$ cat config.mk
export PLATFORM = asap7
export DESIGN_NAME = if_id_stage_buffer
export DESIGN_NICKNAME = d
export VERILOG_FILES = /design/src/rtl/riscv_isa_pkg.sv /design/src/rtl/imm_format_decoder.sv /design/src/rtl/if_id_stage_buffer.sv
export SDC_FILE = /design/constraint.sdc
export NUM_CORES = 1
export LEC_CHECK = 0
export BUFFER_PORTS_ARGS = -buffer_cell BUFx2_ASAP7_75t_R
export CELL_PAD_IN_SITES_DETAIL_PLACEMENT = 0
export CELL_PAD_IN_SITES_GLOBAL_PLACEMENT = 1
export CORE_MARGIN = 2
export CORE_UTILIZATION = 46
export CORNER = TC
export CTS_BUF_LIST = BUFx16f_ASAP7_75t_R
export CTS_CLUSTER_DIAMETER = 40
export DETAILED_ROUTE_END_ITERATION = 12
export PLACE_DENSITY_LB_ADDON = 0.08
export SLEW_MARGIN = 15
export SYNTH_ARGS = -nofsm -noshare
export SYNTH_HDL_FRONTEND = slang
export SYNTH_HIERARCHICAL = 1
export SYNTH_MINIMUM_KEEP_SIZE = 0
export SYNTH_SLANG_ARGS = --single-unit
$ cat constraint.sdc
# times in ps, capacitances in fF
create_clock -name CLK -period 690 [get_ports CLK]
set_input_delay 103.5 -clock CLK [delete_from_list [all_inputs] [get_ports CLK]]
set_output_delay 103.5 -clock CLK [all_outputs]
set_load 1 [all_outputs]
$ cat src/rtl/riscv_isa_pkg.sv
// Shared RV32I constants: base opcodes, the immediate format codes that
// IMM_EXTENDER understands, the NOP instruction and the IF/ID beat record.
package riscv_isa_pkg;

    // RV32I base opcodes (instr[6:0])
    localparam logic [6:0] OP_LOAD   = 7'b0000011;
    localparam logic [6:0] OP_IMM    = 7'b0010011;
    localparam logic [6:0] OP_JALR   = 7'b1100111;
    localparam logic [6:0] OP_SYSTEM = 7'b1110011;
    localparam logic [6:0] OP_FENCE  = 7'b0001111;
    localparam logic [6:0] OP_STORE  = 7'b0100011;
    localparam logic [6:0] OP_LUI    = 7'b0110111;
    localparam logic [6:0] OP_AUIPC  = 7'b0010111;
    localparam logic [6:0] OP_BRANCH = 7'b1100011;
    localparam logic [6:0] OP_JAL    = 7'b1101111;
    localparam logic [6:0] OP_REG    = 7'b0110011;

    // Immediate format codes; must match IMM_EXTENDER
    localparam logic [2:0] I_FORMAT  = 3'b000;
    localparam logic [2:0] S_FORMAT  = 3'b001;
    localparam logic [2:0] U_FORMAT  = 3'b010;
    localparam logic [2:0] SB_FORMAT = 3'b011;
    localparam logic [2:0] UJ_FORMAT = 3'b100;
    localparam logic [2:0] R_FORMAT  = 3'b111;

    // addi x0,x0,0 shown on the decode side while nothing is valid
    localparam logic [31:0] NOP_INSTR = 32'h0000_0013;

    // One fetch beat plus its pre-decoded format, stored together
    typedef struct packed {
        logic [31:0] pc;
        logic [31:0] instr;
        logic [2:0]  fmt;
        logic        illegal;
    } beat_t;

    localparam beat_t NOP_BEAT = '{pc: 32'h0, instr: NOP_INSTR, fmt: I_FORMAT, illegal: 1'b0};

endpackage

$ cat src/rtl/imm_format_decoder.sv
// Combinational opcode -> {immediate format, illegal} pre-decode.
module imm_format_decoder
    import riscv_isa_pkg::*;
(
    input  logic [6:0] opcode,
    output logic [2:0] format,
    output logic       illegal
);

    // Classify the opcode into the IMM_EXTENDER format code
    always_comb begin
        // NOTE: defaults first so every path assigns both outputs; no latch is inferred.
        format  = R_FORMAT;
        illegal = 1'b1;
        case (opcode)
            OP_LOAD, OP_IMM, OP_JALR, OP_SYSTEM, OP_FENCE: begin
                format  = I_FORMAT;
                illegal = 1'b0;
            end
            OP_STORE: begin
                format  = S_FORMAT;
                illegal = 1'b0;
            end
            OP_LUI, OP_AUIPC: begin
                format  = U_FORMAT;
                illegal = 1'b0;
            end
            OP_BRANCH: begin
                format  = SB_FORMAT;
                illegal = 1'b0;
            end
            OP_JAL: begin
                format  = UJ_FORMAT;
                illegal = 1'b0;
            end
            OP_REG: begin
                format  = R_FORMAT;
                illegal = 1'b0;
            end
            default: begin
                format  = R_FORMAT;
                illegal = 1'b1;
            end
        endcase
    end

endmodule

$ cat src/rtl/if_id_stage_buffer.sv
// IF->ID pipeline stage: 2-entry skid buffer (MAIN drives decode, SKID holds
// overflow) with format pre-decode at enqueue, stall and flush support.
module if_id_stage_buffer
    import riscv_isa_pkg::*;
(
    input  logic        CLK,
    input  logic        RST,
    input  logic        FLUSH,
    input  logic        IF_VALID,
    output logic        IF_READY,
    input  logic [31:0] IF_PC,
    input  logic [31:0] IF_INSTR,
    output logic        ID_VALID,
    input  logic        ID_READY,
    output logic [31:0] ID_PC,
    output logic [31:0] ID_INSTR,
    output logic [24:0] ID_IMM_INPUT,
    output logic [2:0]  ID_IMM_FORMAT,
    output logic [4:0]  ID_RS1,
    output logic [4:0]  ID_RS2,
    output logic [4:0]  ID_RD,
    output logic        ID_ILLEGAL
);

    logic       main_valid;
    logic       skid_valid;
    beat_t      main_q;
    beat_t      skid_q;
    beat_t      in_beat;
    logic [2:0] in_fmt;
    logic       in_illegal;
    logic       accept;
    logic       pop;
    logic       skid_load;

    imm_format_decoder u_decoder (
        .opcode  (IF_INSTR[6:0]),
        .format  (in_fmt),
        .illegal (in_illegal)
    );

    assign in_beat = '{pc: IF_PC, instr: IF_INSTR, fmt: in_fmt, illegal: in_illegal};

    // IF_READY is simply the inverse of a register bit, so it is registered.
    assign IF_READY  = ~skid_valid;
    assign accept    = IF_VALID & IF_READY & ~FLUSH;
    assign pop       = main_valid & ID_READY;
    // Accepted beat goes to SKID whenever MAIN is occupied after this edge.
    assign skid_load = accept & main_valid & (~pop | skid_valid);

    // MAIN entry and both valid bits: reset/flush, refill from SKID or input, or hold
    always_ff @(posedge CLK) begin
        // NOTE: state is updated with non-blocking assignments so every register samples pre-edge values.
        if (RST || FLUSH) begin
            main_valid <= 1'b0;
            skid_valid <= 1'b0;
            main_q     <= NOP_BEAT;
        end else if (pop && skid_valid) begin
            main_q     <= skid_q;
            skid_valid <= accept;
        end else if (!main_valid || pop) begin
            if (accept) begin
                main_q     <= in_beat;
                main_valid <= 1'b1;
            end else begin
                main_q     <= NOP_BEAT;
                main_valid <= 1'b0;
            end
        end else if (accept) begin
            skid_valid <= 1'b1;
        end
    end

    // SKID payload capture on overflow
    always_ff @(posedge CLK) begin
        // NOTE: payload is not reset; it is only observed after skid_valid is set, which rewrites it.
        if (skid_load) begin
            skid_q <= in_beat;
        end
    end

    assign ID_VALID      = main_valid;
    assign ID_PC         = main_q.pc;
    assign ID_INSTR      = main_q.instr;
    assign ID_IMM_INPUT  = main_q.instr[31:7];
    assign ID_IMM_FORMAT = main_q.fmt;
    assign ID_RS1        = main_q.instr[19:15];
    assign ID_RS2        = main_q.instr[24:20];
    assign ID_RD         = main_q.instr[11:7];
    assign ID_ILLEGAL    = main_q.illegal;

endmodule

==> results.sh, run 1 <==
export IMPL_status="completed"
export IMPL_path_clk_slew_ps=11
export IMPL_hpwl_mm=1.59
export IMPL_netlist_cell_type_count=27
export IMPL_ant_nets=0
export IMPL_clkLatencyLatePin_ps=60
export IMPL_max_vdd_ir_drop_mv=2.55
export IMPL_yosys_warnings=33
export IMPL_viasPerCell=7.61
export IMPL_fillers=1115
export IMPL_crit_path_start_kind="register"
export IMPL_numCtsBuffers=17
export IMPL_syn_mean_instance_area_um2=0.125
export IMPL_max_freq_ghz=2.24
export IMPL_crit_type="reg2out"
export IMPL_yosys_cell_count_top_type="INVx1"
export IMPL_worstPathRequired_ps=587
export IMPL_ys_flop_type="DFFHQNx1"
export IMPL_ctsResizeCount=0
export IMPL_die_y_um=18.6
export IMPL_grt_pass1_vias=7031
export IMPL_period_needed_ps=446
export IMPL_ios=179
export IMPL_max_stage_delay_ps=115
export IMPL_portBuffers=178
export IMPL_synthTopCellsByArea="DFFHQNx1 (41%), OAI21x1 (8.3%), OA211x2 (7.9%)"
export IMPL_grtUsageTotal_pct=8.35
export IMPL_final_cell_area_um2=114
export IMPL_drc=0
export IMPL_rsz0062_at_grt="false"
export IMPL_dr_total_vias=7554
export IMPL_synthCells=790
export IMPL_clockBufferDepth=2
export IMPL_gp_congestion=0.537
export IMPL_first_iter_violations=289
export IMPL_htreeDepth=4
export IMPL_dieArea_um2=347
export IMPL_n_antenna_cell=0
export IMPL_hold_viol_final=0
export IMPL_grt_first_pass_wirelength_mm=3.77
export IMPL_placed_cell_area_um2=105
export IMPL_clkSinkCount=138
export IMPL_synth_seq_cells=138
export IMPL_finalNetCount=942
export IMPL_synth_yosys_seq_area_share_pct=40.8
export IMPL_synth_top_area_cell="DFFHQNx1"
export IMPL_start_util_pct=47.2
export IMPL_setup_viol=0
export IMPL_fin_worst_skew_ps=6.20
export IMPL_synthArstFlopShare_pct=0
export IMPL_post_route_period_util_pct=64.6
export IMPL_grt_overflow=0
export IMPL_hold_class="reg2reg"
export IMPL_die_w_um=18.6
export IMPL_timing_max_cap_violations=0
export IMPL_ys_top_cells_by_count="INVx1 (141), DFFHQNx1 (138), BUFx2 (94)"
export IMPL_clockRootBuffer="BUFx16f"
export IMPL_syn_nets=859
export IMPL_tightestPinTransition_ps=255
export IMPL_p_leak_nw=105
export IMPL_cts_tree="built"
export IMPL_rows=53
export IMPL_syn_to_final_growth_pct=15.5
export IMPL_drt_total_wl_mm=2.44
export IMPL_relSlewSlack_pct=20.3
export IMPL_drive_above_1_share_pct=42.4
export IMPL_grt_max_degree=73
export IMPL_stdcell_count=992
export IMPL_crit_fanout=58
export IMPL_place_inst=957
export IMPL_wl_per_cell_um=2.46
export IMPL_endpoint_kind="primary output"
export IMPL_synth_area_um2=98.5
export IMPL_regArea_um2=40.3
export IMPL_postCtsHoldBufs=0
export IMPL_final_max_slew_violation_count=0
export IMPL_netlist_area_leader_share_pct=40.8
export IMPL_critical_path_arrival_ps=342
export IMPL_postCtsSetupBuffers=0
export IMPL_cp_cell_sequence="BUFx3 -> BUFx2"
export IMPL_final_setup_tns_ps=0
export IMPL_critPathSlowestCell="BUFx3"
export IMPL_power_density_nw_per_um2=6460
export IMPL_multiInputGateArea_um2=41.8
export IMPL_drtPass1Iterations=4
export IMPL_fp_coreArea_um2=209
layout by cell type, fill, tap and decap left out:
cell and n:
AND2x4 1, AND3x1 3, AND4x2 1, AO21x1 10
AO21x2 1, AO32x1 65, BUFx16f 22, BUFx2 177
BUFx24 1, BUFx3 6, BUFx6f 3, DFFHQNx1 137
DFFHQNx3 1, INVx1 141, INVx2 9, INVx3 6
INVx6 1, MAJx2 1, NAND2x1 5, NAND3x1 1
NOR2x1 3, OA211x2 67, OA21x2 73, OAI21x1 70
OR2x2 4, OR4x1 73, OR4x2 2, OR5x1 2
flip-flops by register name, summed over array words and instances (netlist names):
register / flops
ID_ILLEGAL: 1
skid_q: 68
ID_IMM_FORMAT: 3
ID_VALID: 1
skid_valid: 1
ID_PC: 32
ID_INSTR: 32
per-stage QoR:
step / power [mW] / util, % / setup slack (ps) / hold slack (ps)
floorplan: 0.407 / - / 389 / 66.2
global route: 0.754 / 54.5 / 233 / 71.0
CTS: 0.738 / 54.0 / 244 / 68.4
finish: 0.735 / 54.5 / 244 / 68.2
global placement: 0.424 / 50.5 / 267 / 67.8
detailed placement: 0.426 / 50.5 / 262 / 68.0
report_power, final:
part / switching (mW) / internal, mW
Combinational: 0.0483 / 0.0557
Clock: 0.112 / 0.203
Sequential: 0.0222 / 0.294
Total: 0.182 / 0.553
area by class of cell:
type	count	share of cell area, %
multi-input cells	382	36.7
clock buffers	20	5.64
inverters	145	5.65
well taps	106	2.72
flip-flops and latches	138	35.4
clock inverters	12	0.718
repair buffers	189	13.1
logic make-up after synthesis:
logic type               Yosys count  share of synthesized area [%]
AO/OA/AOI/OAI                    286                           32.5
adder cells (fa/ha/maj)            1                          0.133
buffers and inverters            270                           16.8
flip-flops                       138                           40.8
AND/OR/NAND/NOR                   95                           9.80
worst max-delay path, delay by kind of cell (launching register included):
family / cells / cell delay [ps]
buf+inv: 2 / 166
flops: 1 / 95
routing by layer:
| layer | global-route usage (%) | routed length [um] | up-vias |
|---|---|---|---|
| M1 | - | - | 2923 |
| M2 | 18.2 | 933 | 4016 |
| M3 | 15.9 | 1120 | 493 |
| M4 | 3.75 | 252 | 122 |
| M5 | 3.09 | 143 | 0 |
| M6 | 0 | 0 | 0 |
| M7 | 0 | 0 | - |
final timing paths:
check	cells after the start	slack [ps]	startpoint	endpoint
worst max-delay path	2	244	skid_valid	IF_READY
worst min register to register	2	68	skid_q[5]	skid_q[5]
worst min-delay path	2	68	skid_q[5]	skid_q[5]
worst max register to register	5	304	ID_VALID	skid_q[60]
No activity file was read; power rests on OpenSTA's default activity.
==> run 2, diff against run 1 <==
--- a/config.mk
+++ b/config.mk
@@ -9,7 +9,7 @@
 export CELL_PAD_IN_SITES_DETAIL_PLACEMENT = 0
 export CELL_PAD_IN_SITES_GLOBAL_PLACEMENT = 1
 export CORE_MARGIN = 2
-export CORE_UTILIZATION = 46
+export CORE_UTILIZATION = 38
 export CORNER = TC
 export CTS_BUF_LIST = BUFx16f_ASAP7_75t_R
 export CTS_CLUSTER_DIAMETER = 40
==> constraint.sdc (replaced) <==
# times in ps, capacitances in fF
create_clock -name CLK -period 410 [get_ports CLK]
set_input_delay 61.5 -clock CLK [delete_from_list [all_inputs] [get_ports CLK]]
set_output_delay 61.5 -clock CLK [all_outputs]
set_load 1 [all_outputs]
==> results.sh, run 2 (synthesis gave the netlist of run 1 again) <==
export IMPL_grt_use_m2_pct=16.7
export IMPL_timing_max_cap_violations=0
export IMPL_critical_path_arrival_ps=277
export IMPL_clkPwrFrac_pct=40.6
export IMPL_power_frac_seq_pct=44.7
export IMPL_largest_register_ffs=68
export IMPL_grt_first_pass_wirelength_mm=3.86
export IMPL_hpwl_mm=1.63
export IMPL_max_freq_ghz=2.96
export IMPL_fin_worst_skew_ps=8.18
export IMPL_switching_share_pct=25.8
export IMPL_tightestPinTransition_ps=301
export IMPL_grtUsageTotal_pct=7.32
export IMPL_postCtsHoldBufs=0
export IMPL_reg2reg_depth=4
export IMPL_layout_common_cells="BUFx2 (177), INVx1 (140), DFFHQNx1 (137)"
export IMPL_dieArea_um2=404
export IMPL_p_leak_nw=102
export IMPL_drive_above_1_share_pct=42.5
export IMPL_viasPerCell=7.63
export IMPL_grt_overflow=0
export IMPL_htreeDepth=4
export IMPL_drc=0
export IMPL_final_cell_area_um2=113
export IMPL_cts_tree="built"
export IMPL_numCtsBuffers=17
export IMPL_place_inst=973
export IMPL_fillers=1309
export IMPL_use_m4_pct=3.44
export IMPL_gp_congestion=0.519
export IMPL_stdcell_count=1003
export IMPL_grt_pass1_vias=6882
export IMPL_ios=179
export IMPL_dr_total_vias=7657
export IMPL_final_max_slew_violation_count=0
export IMPL_worstPathRequired_ps=349
export IMPL_period_needed_ps=338
export IMPL_placed_cell_area_um2=106
export IMPL_relSlewSlack_pct=6.03
export IMPL_drtPass1Iterations=3
export IMPL_pre_cts_ws_ps=97.2
export IMPL_post_route_period_util_pct=82.5
export IMPL_clkSinkCount=138
export IMPL_clockRootBuffer="BUFx16f"
export IMPL_rrSetupSlack_ps=91
export IMPL_use_m3_pct=13.3
export IMPL_die_w_um=20.1
export IMPL_final_common_cell="BUFx2"
export IMPL_finalCoreUtilization_pct=44.2
export IMPL_n_antenna_cell=0
export IMPL_setup_ws_ps=71.6
export IMPL_path_clk_slew_ps=12
export IMPL_portBuffers=178
export IMPL_busiest_layer="M2"
export IMPL_setup_viol=0
export IMPL_final_setup_tns_ps=0
export IMPL_clockBufferDepth=2
export IMPL_hold_class="in2reg"
export IMPL_internal_power_mw=0.883
export IMPL_grt_max_degree=100
export IMPL_wl_per_cell_um=2.54
export IMPL_die_y_um=20.1
export IMPL_first_iter_violations=181
export IMPL_crit_type="reg2out"
export IMPL_power_mw=1.19
export IMPL_worstHoldPathCells=3
export IMPL_start_util_pct=38.6
export IMPL_regMostFlops="skid_q"
export IMPL_crit_fanout=71
export IMPL_endpoint_kind="primary output"
export IMPL_syn_to_final_growth_pct=14.5
export IMPL_ant_nets=0
export IMPL_drt_total_wl_mm=2.54
export IMPL_postCtsSetupBuffers=0
export IMPL_rsz0062_at_grt="false"
export IMPL_fp_coreArea_um2=255
export IMPL_ctsResizeCount=0
export IMPL_hold_viol_final=0
export IMPL_rows=59
export IMPL_max_vdd_ir_drop_mv=4.36
export IMPL_status="completed"
export IMPL_holdWs_ps=45.2
export IMPL_clkLatencyLatePin_ps=63
export IMPL_finalNetCount=943
export IMPL_p_comb_share_pct=14.8
export IMPL_p_sw_mw=0.308
export IMPL_crit_path_start_kind="register"
export IMPL_power_density_nw_per_um2=10600
## run 2: final timing paths
path                endpoint          from
setup reg to reg   ID_PC[17]    skid_valid
hold / removal    skid_q[35]  IF_INSTR[31]
hold reg to reg    skid_q[5]     skid_q[5]
setup / recovery    IF_READY    skid_valid
## run 2: layer usage
| metal | share of wire, % | wire length (um) |
|---|---|---|
| M7 | 0 | 0 |
| M2 | 40 | 1030 |
| M5 | 4.7 | 119 |
| M3 | 44 | 1130 |
| M4 | 10 | 265 |
| M6 | 0 | 0 |
## run 2: power groups by stage
stage	Sequential, mW	Combinational [mW]	Clock [mW]
detailed placement	0.541	0.176	0
global route	0.534	0.185	0.501
finish	0.532	0.176	0.483
floorplan	0.538	0.148	0
global placement	0.541	0.173	0
CTS	0.532	0.177	0.488
## run 2: worst max-delay path: stages, from the launching register on
cell,delay (ps)
DFFHQNx3,71
BUFx10,38
BUFx2,54
## run 2: final cells by class
cell class	count	area, um2	share of cell area [%]
clock buffer	17	5.45	4.83
clock inverter	13	0.991	0.879
inverter	145	6.43	5.70
multi-input combinational	382	41.8	37.0
sequential	138	40.3	35.7
tap	118	3.44	3.05
timing repair buffer	190	14.4	12.8
==> run 3, diff against run 2 <==
==> constraint.sdc (replaced) <==
# times in ps, capacitances in fF
create_clock -name CLK -period 300 [get_ports CLK]
set_input_delay 45 -clock CLK [delete_from_list [all_inputs] [get_ports CLK]]
set_output_delay 45 -clock CLK [all_outputs]
set_load 1 [all_outputs]
==> results.sh, run 3 (synthesis gave the netlist of run 1 again) <==
export IMPL_status="completed"
export IMPL_gp_congestion=0.525
export IMPL_r2r_end="skid_q[49]"
export IMPL_rrSetupSlack_ps=34
export IMPL_clkLatencyLatePin_ps=59
export IMPL_rows=59
export IMPL_timing_max_cap_violations=0
export IMPL_clockBufferDepth=2
export IMPL_grt_pass1_vias=7182
export IMPL_cts_tree="built"
export IMPL_setup_viol=0
export IMPL_crit_start="skid_valid"
export IMPL_final_setup_tns_ps=0
export IMPL_max_freq_ghz=3.52
export IMPL_endpoint_kind="primary output"
export IMPL_clkSinkCount=138
export IMPL_die_w_um=20.1
export IMPL_start_util_pct=38.6
export IMPL_min_from="IF_PC[16]"
export IMPL_use_m4_pct=3.69
export IMPL_fp_coreArea_um2=255
export IMPL_grt_overflow=0
export IMPL_grt_max_degree=82
export IMPL_setup_worst_path_end="IF_READY"
export IMPL_crit_type="reg2out"
export IMPL_relSlewSlack_pct=46.4
export IMPL_post_route_period_util_pct=94.6
export IMPL_postCtsSetupBuffers=0
export IMPL_clockRootBuffer="BUFx16f"
export IMPL_use_m3_pct=14.2
export IMPL_syn_to_final_growth_pct=16.6
export IMPL_cp_num_buf_inv=2
export IMPL_critPathSlowestCell="DFFHQNx3"
export IMPL_portBuffers=178
export IMPL_htreeDepth=4
export IMPL_drtPass1Iterations=4
export IMPL_cp_top_family="buffers and inverters"
export IMPL_grtUsageTotal_pct=7.67
export IMPL_ant_nets=0
export IMPL_hold_viol_final=0
export IMPL_crit_path_start_kind="register"
export IMPL_layout_common_cells="BUFx2 (177), INVx1 (142), DFFHQNx1 (137)"
export IMPL_hpwl_mm=1.69
export IMPL_path_clk_slew_ps=14
export IMPL_crit_fanout=29
export IMPL_drc=0
export IMPL_numCtsBuffers=17
export IMPL_critical_path_arrival_ps=239
export IMPL_max_stage_delay_ps=76
export IMPL_rsz0062_at_grt="false"
export IMPL_drt_total_wl_mm=2.64
export IMPL_grt_first_pass_wirelength_mm=4.03
export IMPL_postCtsHoldBufs=0
export IMPL_largest_register_ffs=68
export IMPL_dieArea_um2=404
export IMPL_cp_depth=2
export IMPL_period_needed_ps=284
export IMPL_max_vdd_ir_drop_mv=6.58
export IMPL_ctsResizeCount=0
export IMPL_final_max_slew_violation_count=0
export IMPL_hold_class="in2reg"
export IMPL_drive_above_1_share_pct=42.7
export IMPL_p_leak_nw=105
export IMPL_die_y_um=20.1
export IMPL_cp_cell_sequence="BUFx3 -> BUFx2"
export IMPL_fillers=1349
export IMPL_viasPerCell=7.63
export IMPL_n_antenna_cell=0
export IMPL_reg2reg_depth=4
export IMPL_final_common_cell="BUFx2"
export IMPL_regMostFlops="skid_q"
export IMPL_power_density_nw_per_um2=15100
export IMPL_wl_per_cell_um=2.62
export IMPL_grt_use_m2_pct=16.9
export IMPL_first_iter_violations=178
export IMPL_ios=179
export IMPL_tightestPinTransition_ps=172
export IMPL_busiest_layer="M2"
export IMPL_rr_startpoint="skid_valid"
export IMPL_finalNetCount=948
export IMPL_fin_worst_skew_ps=5.02
export IMPL_worstPathRequired_ps=255
export IMPL_final_cell_area_um2=115
export IMPL_placed_cell_area_um2=107
export IMPL_dr_total_vias=7705
==> run 3: layer usage <==
metal	share of wire (%)	routed length, um
M7	0	0
M6	0	0
M5	5.1	135
M4	11	293
M3	44	1170
M2	40	1050
==> run 3: final cells by class <==
cell class              count  area [um2]  area share [%]
multi-input cells         382        41.8            36.4
well taps                 118        3.44            3.00
flip-flops and latches    138        40.3            35.1
repair buffers            195        14.9            13.0
clock inverters            11        1.30            1.13
clock buffers              21        6.74            5.87
inverters                 145        6.43            5.60
==> run 3: worst min-delay path, delay by kind of cell <==
kind                   cells  cell delay [ps]
AOI/OAI and AO/OA          1               17
and+or+nand+nor            1               14
buffers and inverters      1               14
==> run 3: worst min path at each step <==
| stage | cells past startpoint | end | slack (ps) |
|---|---|---|---|
| floorplan | 2 | skid_q[4] | 66 |
| global placement | 2 | skid_q[4] | 68 |
| detailed placement | 2 | skid_q[4] | 67 |
| CTS | 3 | skid_q[52] | 28 |
| global route | 3 | skid_q[52] | 28 |
| finish | 3 | skid_q[52] | 31 |
==> run 3: power breakdown <==
group,leakage (nW),internal (mW),switching [mW]
Sequential,31.2,0.676,0.0503
Clock,11.7,0.492,0.270
Combinational,62.1,0.129,0.113
==> run 3: per-stage QoR <==
step | util (%) | power [mW] | worst slack [ps] | hold slack [ps] | cells
6_report | 44.9 | 1.73 | 16.2 | 31.1 | 1010
3_5_place_dp | 41.8 | 0.982 | 28.3 | 67.2 | 978
5_1_grt | 44.9 | 1.77 | 6.07 | 28.4 | 1010
4_1_cts | 44.9 | 1.74 | 8.88 | 28.1 | 1010
2_1_floorplan | - | 0.937 | 57.5 | 66.2 | 790
3_3_place_gp | 41.8 | 0.979 | 31.9 | 67.6 | 978
